<file path="src/rtl/id_ex_stage.sv">
// -----------------------------------------------------------------------------
// id_ex_stage
//
// ID->EX pipeline latch of the pipelined MIPS datapath, together with the
// hazard unit that protects it. The latch carries the decoder control bits and
// the ID operands into EX with one cycle of latency. The hazard unit detects
// three cases:
//   * load-use: a load sitting in EX writes a register the ID instruction reads
//   * branch after an ALU op: an ID-resolved branch reads a register still
//     being produced in EX
//   * branch after a load: an ID-resolved branch reads a register that a load
//     in MEM is still fetching
// On a hazard the PC and IF/ID are held and a bubble (all controls zero) is
// inserted into EX. An ID flush also inserts a bubble but never stalls.
//
// Build option:
//   HAZARD_STATS_EN - when defined, adds the free-running hazard counters
//                     load_use_cnt and br_stall_cnt.
//
// Parameters:
//   DW - datapath width (PC+4, register data, immediate)
//   RW - register-index width
//
// Ports:
//   clk, reset              clock; synchronous active-high reset
//   id_<ctl> (x9), id_ALUOp decoder control bits for the ID instruction
//   id_pc4, id_rdata1,
//   id_rdata2, id_imm       ID data operands
//   id_rs, id_rt, id_rd,
//   id_funct                ID instruction fields
//   id_flush                kill the ID instruction (bubble into EX)
//   mem_MemRead, mem_dest   load flag and destination of the MEM instruction
//   ex_<ctl> (x9), ex_ALUOp registered control bits
//   ex_pc4 .. ex_funct      registered data and fields
//   ex_dest                 registered destination (rd for R-type, else rt)
//   stall                   combinational hazard indication
//   pc_write, ifid_write    write enables for PC and IF/ID (= ~stall)
//   load_use_cnt,
//   br_stall_cnt            hazard counters (HAZARD_STATS_EN only)
// -----------------------------------------------------------------------------
module id_ex_stage #(
   parameter int DW = 32,
   parameter int RW = 5
) (
   input  logic          clk,
   input  logic          reset,
   // decoder control bits
   input  logic          id_RegDst,
   input  logic          id_Jump,
   input  logic          id_BranchEq,
   input  logic          id_BranchNeq,
   input  logic          id_MemRead,
   input  logic          id_MemtoReg,
   input  logic          id_MemWrite,
   input  logic          id_ALUSrc,
   input  logic          id_RegWrite,
   input  logic [1:0]    id_ALUOp,
   // ID operands and fields
   input  logic [DW-1:0] id_pc4,
   input  logic [DW-1:0] id_rdata1,
   input  logic [DW-1:0] id_rdata2,
   input  logic [DW-1:0] id_imm,
   input  logic [RW-1:0] id_rs,
   input  logic [RW-1:0] id_rt,
   input  logic [RW-1:0] id_rd,
   input  logic [5:0]    id_funct,
   input  logic          id_flush,
   // MEM-stage information for branch-after-load detection
   input  logic          mem_MemRead,
   input  logic [RW-1:0] mem_dest,
   // registered control bits
   output logic          ex_RegDst,
   output logic          ex_Jump,
   output logic          ex_BranchEq,
   output logic          ex_BranchNeq,
   output logic          ex_MemRead,
   output logic          ex_MemtoReg,
   output logic          ex_MemWrite,
   output logic          ex_ALUSrc,
   output logic          ex_RegWrite,
   output logic [1:0]    ex_ALUOp,
   // registered data and fields
   output logic [DW-1:0] ex_pc4,
   output logic [DW-1:0] ex_rdata1,
   output logic [DW-1:0] ex_rdata2,
   output logic [DW-1:0] ex_imm,
   output logic [RW-1:0] ex_rs,
   output logic [RW-1:0] ex_rt,
   output logic [RW-1:0] ex_rd,
   output logic [5:0]    ex_funct,
   output logic [RW-1:0] ex_dest,
   // hazard control
   output logic          stall,
   output logic          pc_write,
   output logic          ifid_write
`ifdef HAZARD_STATS_EN
   ,
   output logic [31:0]   load_use_cnt,
   output logic [31:0]   br_stall_cnt
`endif
);

   // A producer register matches a consumer register only when it is a real
   // destination; register 0 is hardwired and never creates a dependency.
   function automatic logic reg_match(input logic [RW-1:0] dest,
                                      input logic [RW-1:0] src);
      return (dest != '0) && (dest == src);
   endfunction

   logic          uses_rt;
   logic          is_br;
   logic          load_use;
   logic          br_alu;
   logic          br_load;
   logic          bubble;
   logic [RW-1:0] id_dest;

   // rt counts as a source whenever the ALU's second operand is a register or
   // the instruction is a store. This over-approximates (j is included), which
   // can only cost an extra stall, never a missed one.
   assign uses_rt = ~id_ALUSrc | id_MemWrite;
   assign is_br   = id_BranchEq | id_BranchNeq;

   assign load_use = ex_MemRead &
                     (reg_match(ex_dest, id_rs) | (uses_rt & reg_match(ex_dest, id_rt)));

   // Loads in EX are already covered by load_use; this term handles ALU
   // producers only, whose result is forwardable one cycle later.
   assign br_alu = is_br & ex_RegWrite & ~ex_MemRead &
                   (reg_match(ex_dest, id_rs) | reg_match(ex_dest, id_rt));

   // Second stall cycle of a branch after a load: the load has moved to MEM
   // but its data is not available to the ID comparator until WB.
   assign br_load = is_br & mem_MemRead &
                    (reg_match(mem_dest, id_rs) | reg_match(mem_dest, id_rt));

   // A flushed instruction is dead, so holding it in ID would be pointless.
   assign stall      = (load_use | br_alu | br_load) & ~id_flush;
   assign pc_write   = ~stall;
   assign ifid_write = ~stall;
   assign bubble     = stall | id_flush;

   assign id_dest = id_RegDst ? id_rd : id_rt;

   // ID -> EX boundary
   always_ff @(posedge clk) begin
      if (reset) begin
         ex_RegDst    <= 1'b0;
         ex_Jump      <= 1'b0;
         ex_BranchEq  <= 1'b0;
         ex_BranchNeq <= 1'b0;
         ex_MemRead   <= 1'b0;
         ex_MemtoReg  <= 1'b0;
         ex_MemWrite  <= 1'b0;
         ex_ALUSrc    <= 1'b0;
         ex_RegWrite  <= 1'b0;
         ex_ALUOp     <= 2'b00;
         ex_dest      <= '0;
         ex_pc4       <= '0;
         ex_rdata1    <= '0;
         ex_rdata2    <= '0;
         ex_imm       <= '0;
         ex_rs        <= '0;
         ex_rt        <= '0;
         ex_rd        <= '0;
         ex_funct     <= '0;
      end else begin
         // Data and fields are captured unconditionally; a bubble is made
         // harmless by its all-zero controls and zero destination alone.
         ex_pc4    <= id_pc4;
         ex_rdata1 <= id_rdata1;
         ex_rdata2 <= id_rdata2;
         ex_imm    <= id_imm;
         ex_rs     <= id_rs;
         ex_rt     <= id_rt;
         ex_rd     <= id_rd;
         ex_funct  <= id_funct;
         if (bubble) begin
            ex_RegDst    <= 1'b0;
            ex_Jump      <= 1'b0;
            ex_BranchEq  <= 1'b0;
            ex_BranchNeq <= 1'b0;
            ex_MemRead   <= 1'b0;
            ex_MemtoReg  <= 1'b0;
            ex_MemWrite  <= 1'b0;
            ex_ALUSrc    <= 1'b0;
            ex_RegWrite  <= 1'b0;
            ex_ALUOp     <= 2'b00;
            ex_dest      <= '0;
         end else begin
            ex_RegDst    <= id_RegDst;
            ex_Jump      <= id_Jump;
            ex_BranchEq  <= id_BranchEq;
            ex_BranchNeq <= id_BranchNeq;
            ex_MemRead   <= id_MemRead;
            ex_MemtoReg  <= id_MemtoReg;
            ex_MemWrite  <= id_MemWrite;
            ex_ALUSrc    <= id_ALUSrc;
            ex_RegWrite  <= id_RegWrite;
            ex_ALUOp     <= id_ALUOp;
            ex_dest      <= id_dest;
         end
      end
   end

`ifdef HAZARD_STATS_EN
   // A cycle where load_use and a branch hazard coincide is attributed to the
   // load, so every stall cycle lands in exactly one counter. Both counters
   // wrap naturally at 2^32.
   always_ff @(posedge clk) begin
      if (reset) begin
         load_use_cnt <= '0;
         br_stall_cnt <= '0;
      end else begin
         if (load_use & stall)
            load_use_cnt <= load_use_cnt + 32'd1;
         if ((br_alu | br_load) & stall & ~load_use)
            br_stall_cnt <= br_stall_cnt + 32'd1;
      end
   end
`endif

endmodule

</file>
<file path="config.mk">
export PLATFORM = ihp-sg13g2
export DESIGN_NAME = id_ex_stage
export DESIGN_NICKNAME = d
export VERILOG_FILES = /design/src/rtl/id_ex_stage.sv
export SDC_FILE = /design/constraint.sdc
export NUM_CORES = 1
export LEC_CHECK = 0
export ABC_AREA = 1
export ABC_CLOCK_PERIOD_IN_PS = 1100
export BUFFER_PORTS_ARGS = -buffer_cell sg13g2_buf_2
export CAP_MARGIN = 20
export CORE_MARGIN = 20
export CORE_UTILIZATION = 46
export DETAILED_ROUTE_END_ITERATION = 8
export PLACE_DENSITY_LB_ADDON = 0.1
export SYNTH_ARGS = -nofsm -noshare
export SYNTH_HDL_FRONTEND = slang
export SYNTH_SLANG_ARGS = --single-unit
</file>
<file path="constraint.sdc">
create_clock -name clk -period 1.1 [get_ports clk]
set_input_delay 0.22 -clock clk [delete_from_list [all_inputs] [get_ports clk]]
set_output_delay 0.22 -clock clk [all_outputs]
set_load 0.005 [all_outputs]
</file>
---- Word-level counts from Yosys, hierarchy flattened ----
Index checks and enable logic that the tools add are counted.
storage, ports and cells
  register bits ........................... 165
  input port bits ......................... 169
  output and inout bits ................... 168
  logic and storage cells ................. 51
cells by class
  eq/ne operators ......................... 4
  muxes and demuxes ....................... 1
  bitwise logic cells ..................... 20
  reductions and logical operators ........ 7
operators by type and width
  operator             number
  equality test 5 bit  4
  nonzero test 5 bit   2
  AND 1 bit            8
  OR 1 bit             8
  two-way mux 5 bit    1
  logical AND 1 bit    4
  inverter 1 bit       4
  OR reduction 2 bit   1

---- Longest topological paths before layout ----
Gate-level depths: netlist (run 1).
  depth after elaboration ................. 10
  depth in mapped cells ................... 11
  depth with buffers taken out ............ 9

---- Worst setup path after synthesis (run 1) ----
No wires, ideal clock.
  path type ............................... register -> output
  start point ............................. register ex_dest[4]
  end point ............................... output pc_write
  arrival time ............................ 0.781 ns
  required time ........................... 0.880 ns
  slack ................................... 0.099 ns
  cell stages (with the launch flop) ...... 10
  buffers on the path ..................... 1
  cells stage by stage .................... dfrbpq_1 xnor2_1 nand2_1 nor2_1 nand2_1 nand2_1 nand2_2 a21oi_1 inv_1 buf_1
between the ends
  cells in the longest elaborated chain, start to end .. 9
  elaborated cells between the ends (all ways) .. 14
  those cells by class .................... 2 x eq/ne; 9 x bitwise; 3 x reduce/logical
ends and longest elaborated chain
  what                                                       RTL line  RTL
  start, declared                                            91        output logic [RW-1:0] ex_dest,
  start signal, assigned                                     201       ex_dest <= id_dest;
  equality test 5 bit or nonzero test 5 bit (tied branches)  107       return (dest != '0) && (dest == src);
  logical AND 1 bit                                          107
  AND 1 bit                                                  125       (reg_match(ex_dest, id_rs) | (uses_rt & reg_match(ex_dest, id_rt)));
  OR 1 bit                                                   125
  AND 1 bit                                                  124       assign load_use = ex_MemRead &
  OR 1 bit * (2 in series)                                   138       assign stall = (load_use | br_alu | br_load) & ~id_flush;
  AND 1 bit *                                                138
  via stall                                                  93        output logic stall,
  inverter 1 bit *                                           --
  end, declared                                              94        output logic pc_write,
Mark *: on every way through the listed nets, which the timed path passes. The rest lies on a longest branch.

---- Worst setup path after layout (run 1) ----
  start point ............................. register ex_dest[4]
  end point ............................... output ifid_write
between the ends
  cells in the longest elaborated chain, start to end .. 9
  elaborated cells between the ends (all ways) .. 14
  those cells by class .................... 2 x eq/ne; 9 x bitwise; 3 x reduce/logical
ends and longest elaborated chain
  what                                                       RTL line  RTL
  equality test 5 bit or nonzero test 5 bit (tied branches)  107
  logical AND 1 bit                                          107
  AND 1 bit                                                  125
  OR 1 bit                                                   125
  AND 1 bit                                                  124
  OR 1 bit * (2 in series)                                   138
  AND 1 bit *                                                138
  inverter 1 bit *                                           140       assign ifid_write = ~stall;
  end, declared                                              95        output logic ifid_write
Every way passes the cells marked *; elsewhere a longest branch is shown, timed or not.

==> impl_metrics.ini, run 1 <==
[clock_network]
cts.path.max_buffers = 3
cts_buffers = 49
clock-sinks = 165
clock_latency_ns = 0.37
path_clk_slew_ns = 0.03
root_buffer = buf_8
cts_tree = built
htree_levels = 5

[setup_path]
path_class = reg2out
start_kind = flop
crit_arrival_ns = 1.21
required_ns = 0.88
end_kind = primary output
cp_max_fo = 4
reg2regPathDepth = 11

[synth]
synthFlopType = dfrbpq_1
synth_cell_type_count = 20
synth_cells = 428
synth_common_cells = 165 x dfrbpq_1, 148 x nor2b_1, 19 x buf_1
yosysTopAreaCell = dfrbpq_1
syn_area_per_cell_um2 = 24.6
synth_area_um2 = 10500
yosysMostFrequentCell = dfrbpq_1
ys_ff_latch = 165
synthTopCellsByArea = dfrbpq_1 77%, nor2b_1 13%, xnor2_1 1.5%
seq_area_frac_synth = 0.768
synth_top_area_frac = 0.768
yosys_warnings = 1

[sta]
fin_crit_ns = 1.43
skew_ns = 0.00470
finalHoldViolCount = 0
setup_slack_ns = -0.333
worst_pin_slew_ns = 0.207
rsz0062_at_grt = yes
layout_worst_path_cycle_share = 1.30
finalSetupViolCount = 8
slew_headroom = 0.917
max_freq_mhz = 698
finalMaxSlewViolations = 0
drv_fanout = 1

[floorplanning]
dieWidth_um = 191
die_area_um2 = 36600
io-pin-count = 337
taps = 0
rows = 39
core_um2 = 22200
die_y_um = 191
initial_utilization = 0.474

[drt]
via_per_inst = 4.81
via_count = 5569
drt_iter0_markers = 280
dr.pass1.iters = 4
drc = 0
ant_nets = 0
post_drt_wl_per_cell_um = 31.1
wirelength_um = 36000

[pwr]
p_per_area_nw_per_um2 = 853
p_total_uw = 16100
static-leakage-power_uw = 0.419
ir_drop_v = 0.00867

[grt]
grt_overflow = 0
grt_pass1_wl_um = 49800
antenna_found_initial = 0
groute.usage.overall = 0.128
first_global_vias = 5702
grt_start_max_net_pins = 17

[layout]
drive_gt1_frac = 0.366
regArea_um2 = 8090
diodes = 0
area_growth_pct = 79.7
fin_nets = 1325
multi_input_area_um2 = 2220
final_area_um2 = 18900
fill_cells = 663

[worst_hold_path]
whs_path_depth = 2
hp-class = in2reg

[status]
violations = max-fanout violations, negative setup slack
status = finished, violations left

[placement]
gp_congestion = 0.631
placed_area_um2 = 15000
port_buffers = 336
hpwl_um = 22400

[flow_run]
drv_cap = 0
[path summary, 6_finish.rpt]
check,start,to,slack [ns]
worst max-delay path,ex_dest[4]$_SDFF_PP0_,ifid_write,-0.33
worst min-delay path,id_ALUSrc,ex_ALUSrc$_SDFF_PP0_,0.02
worst max register to register,ex_dest[4]$_SDFF_PP0_,ex_RegWrite$_SDFF_PP0_,-0.03
worst min register to register,ex_MemRead$_SDFF_PP0_,ex_dest[3]$_SDFF_PP0_,0.68
[per-stage QoR]
stage / hold WS [ns] / setup TNS, ns / utilization / setup slack, ns / std cells
floorplan: 0.306 / 0 / - / 0.0995 / 592
global placement: 0.373 / -0.155 / 0.673 / -0.0601 / 957
detailed placement: 0.373 / -0.181 / 0.673 / -0.0692 / 957
CTS: 0.0000837 / -0.983 / 0.843 / -0.333 / 1150
global route: 0.00174 / -2.45 / 0.852 / -0.421 / 1159
finish: 0.0182 / -1.05 / 0.852 / -0.333 / 1159
[logic make-up after synthesis]
kind of cell	synth area share
compound gates	0.00862
xor+xnor	0.0248
buf+inv	0.0241
simple gates	0.174
flops	0.768
other cells	0.000689
[report_power, final]
part           switching (µW)  internal (µW)
clock                    2030           4320
combinational             519            773
sequential               68.9           8420
total                    2620          13500
[layout by cell type (no fill, tap or decap), types with 3 or more instances in the layout]
cell,synthesis,final
nand2_2,5,9
dfrbpq_2,0,5
buf_16,1,16
buf_2,0,339
nand3_1,3,3
dlygate4sd3_1,0,143
tiehi,1,165
nor2_2,2,4
nor2b_2,10,10
nor2b_1,148,148
dfrbpq_1,165,160
nor2_1,16,14
xor2_1,7,7
inv_1,9,13
nand2_1,16,12
o21ai_1,6,6
buf_8,0,34
xnor2_1,11,11
buf_1,19,49
[flip-flops by register name (all words and copies together) (netlist names)]
register,flops
ex_ALUOp,2
ex_ALUSrc,1
ex_BranchEq,1
ex_BranchNeq,1
ex_Jump,1
ex_MemRead,1
ex_MemWrite,1
ex_MemtoReg,1
ex_RegDst,1
ex_RegWrite,1
ex_dest,5
ex_funct,6
ex_imm,32
ex_pc4,32
ex_rd,5
ex_rdata1,32
ex_rdata2,32
ex_rs,5
ex_rt,5
[area by class of cell]
type / count / area share
flip-flops and latches: 165 / 0.428
tie cells: 165 / 0.0633
multi-input cells: 231 / 0.118
clock buffers: 49 / 0.0795
inverters: 10 / 0.00307
clock inverters: 5 / 0.00144
repair buffers: 534 / 0.308
[per-layer routing]
layer | global-route usage | vias up | wire [µm]
Metal3 | 0.173 | 164 | 13900
Metal4 | 0.00998 | 0 | 1330
Metal2 | 0.354 | 2659 | 20800
Metal1 | - | 2746 | -
Metal5 | 0 | - | 0
[critical path, cell delays in order (launching register included)]
cell and delay [ns]:
dfrbpq_2 0.20, buf_2 0.08, nand2_1 0.06, nand2_2 0.06
nor2_2 0.05, nand3_1 0.10, nand2_2 0.05, nand2_2 0.06
a21oi_2 0.08, inv_2 0.04, buf_2 0.07
[repair_timing]
| item | 4_1_cts | 5_1_grt |
|---|---|---|
| setup buffers | 4 | 1 |
| hold endpoints to repair | 135 | 8 |
| setup endpoints to repair | 3 | 19 |
| pin swaps | 2 | 7 |
| hold buffers | 135 | 8 |
| gates resized for setup | 6 | 13 |
(Power assumes the default switching activity.)
==> run 2, diff against run 1 <==
CORE_UTILIZATION = 47   (was 46)
CTS_BUF_LIST = sg13g2_buf_4   (was unset)
==> impl_metrics.ini, run 2 (synthesis gave the netlist of run 1 again) <==
[status]
status = finished, violations left
violations = max-fanout violations, negative setup slack

[layout]
area_growth_pct = 73.2
layout_common_cells = 345 x buf_2, 165 x tiehi, 161 x dfrbpq_1
layout.cells.most_common = buf_2
fill_cells = 667
diodes = 0
drive_gt1_frac = 0.366
fin_nets = 1329
final_area_um2 = 18200
fin_cells = 1163

[setup_path]
reg2regPathDepth = 9
slowest_delay_ns = 0.21
crit_chain = buf_2, o21ai_1, nor2_1, nand3_1, nand2_2, nand2_2, a21oi_2, inv_2, buf_2
cp_slowest_cell = dfrbpq_2
start_kind = flop
crit_arrival_ns = 1.20
crit_buf_inv = 3
required_ns = 0.88
cp_max_fo = 4
cp.depth = 9
path_class = reg2out
cp_top_family = simple AND/OR/NAND/NOR gates
end_kind = primary output

[floorplanning]
io-pin-count = 337
taps = 0
core_um2 = 21400
die_y_um = 190
rows = 38
die_area_um2 = 36000
dieWidth_um = 190
initial_utilization = 0.491

[sta]
finalSetupViolCount = 3
setup_slack_ns = -0.324
worst_pin_slew_ns = 0.183
max_freq_mhz = 702
fin_crit_ns = 1.42
skew_ns = 0.0104
slew_headroom = 0.927
finalMaxSlewViolations = 0
drv_fanout = 1
finalHoldViolCount = 0
rsz0062_at_grt = yes
layout_worst_path_cycle_share = 1.29

[drt]
drc = 0
post_drt_wl_per_cell_um = 30.3
via_per_inst = 4.71
via_count = 5472
ant_nets = 0
wirelength_um = 35300
dr.pass1.iters = 4
drt_iter0_markers = 407

[grt]
antenna_found_initial = 0
grt_start_max_net_pins = 17
first_global_vias = 5686
grt_overflow = 0
metal4_usage = 0.0115
groute.usage.overall = 0.129
grt-busiest-layer = Metal2
grt_pass1_wl_um = 49300
grtUsagemetal3 = 0.169
metal2_usage = 0.358

[pwr]
p_per_area_nw_per_um2 = 709
static-leakage-power_uw = 0.386
ir_drop_v = 0.00938

[placement]
hpwl_um = 22600
placed_area_um2 = 15000
gp_congestion = 0.613
dp.cells = 956
port_buffers = 336

[clock_network]
cts.path.max_buffers = 3
clock_latency_ns = 0.39
htree_levels = 5
root_buffer = buf_4
path_clk_slew_ns = 0.04
clock-sinks = 165
cts_tree = built
cts_buffers = 49

[flow_run]
drv_cap = 0

[worst_hold_path]
hp-class = in2reg
whs_path_depth = 3
## run 2: path summary, 6_finish.rpt
| check | startpoint | to | slack (ns) |
|---|---|---|---|
| min | id_rt[0] | ex_rt[0]$_SDFF_PP0_ | 0.04 |
| min reg2reg | ex_MemRead$_SDFF_PP0_ | ex_ALUSrc$_SDFF_PP0_ | 0.69 |
| max reg2reg | ex_dest[4]$_SDFF_PP0_ | ex_RegDst$_SDFF_PP0_ | 0.03 |
| max | ex_dest[4]$_SDFF_PP0_ | ifid_write | -0.32 |
## run 2: what timing repair did
action | in CTS | in global routing
setup buffers | 2 | 0
endpoints found under the setup margin | 11 | 20
pin swaps | 1 | 3
hold endpoints to repair | 149 | 3
gates resized for setup | 8 | 7
hold buffers | 149 | 3
## run 2: worst reg2reg max path: cells and delay by family, from the launching register on
kind            cells  stage delay [ns]
buf+inv             4             0.37
simple gates        4             0.28
flops               1             0.21
compound gates      1             0.08
## run 2: per-stage QoR
step                hold slack, ns  power, µW  setup TNS [ns]  worst slack [ns]  utilization
global route                0.0146      13300           -2.15            -0.447        0.850
detailed placement           0.374       9410          -0.642           -0.0505        0.697
global placement             0.373       9380          -0.828           -0.0549        0.697
CTS                      0.0000812      12800          -0.998            -0.338        0.847
floorplan                    0.306       8860               0            0.0995            -
finish                      0.0358      12900          -0.959            -0.324        0.850
## run 2: layer usage
metal | vias to the layer above | routed length (µm)
Metal5 | - | 7
Metal4 | 2 | 1700
Metal3 | 182 | 13500
Metal2 | 2539 | 20100
Metal1 | 2749 | -
## run 2: power breakdown
| group | internal [µW] | switching [µW] |
|---|---|---|
| Sequential | 8390 | 68.0 |
| Combinational | 789 | 508 |
| Clock | 1640 | 1540 |
## run 2: final cells by class
class	instances	area, µm²	area share
sequential	165	8090	0.444
multi-input combinational	231	2220	0.122
tie	165	1200	0.0657
clock inverter	5	27.2	0.00149
clock buffer	49	711	0.0390
inverter	10	58.1	0.00318
timing repair buffer	538	5930	0.325
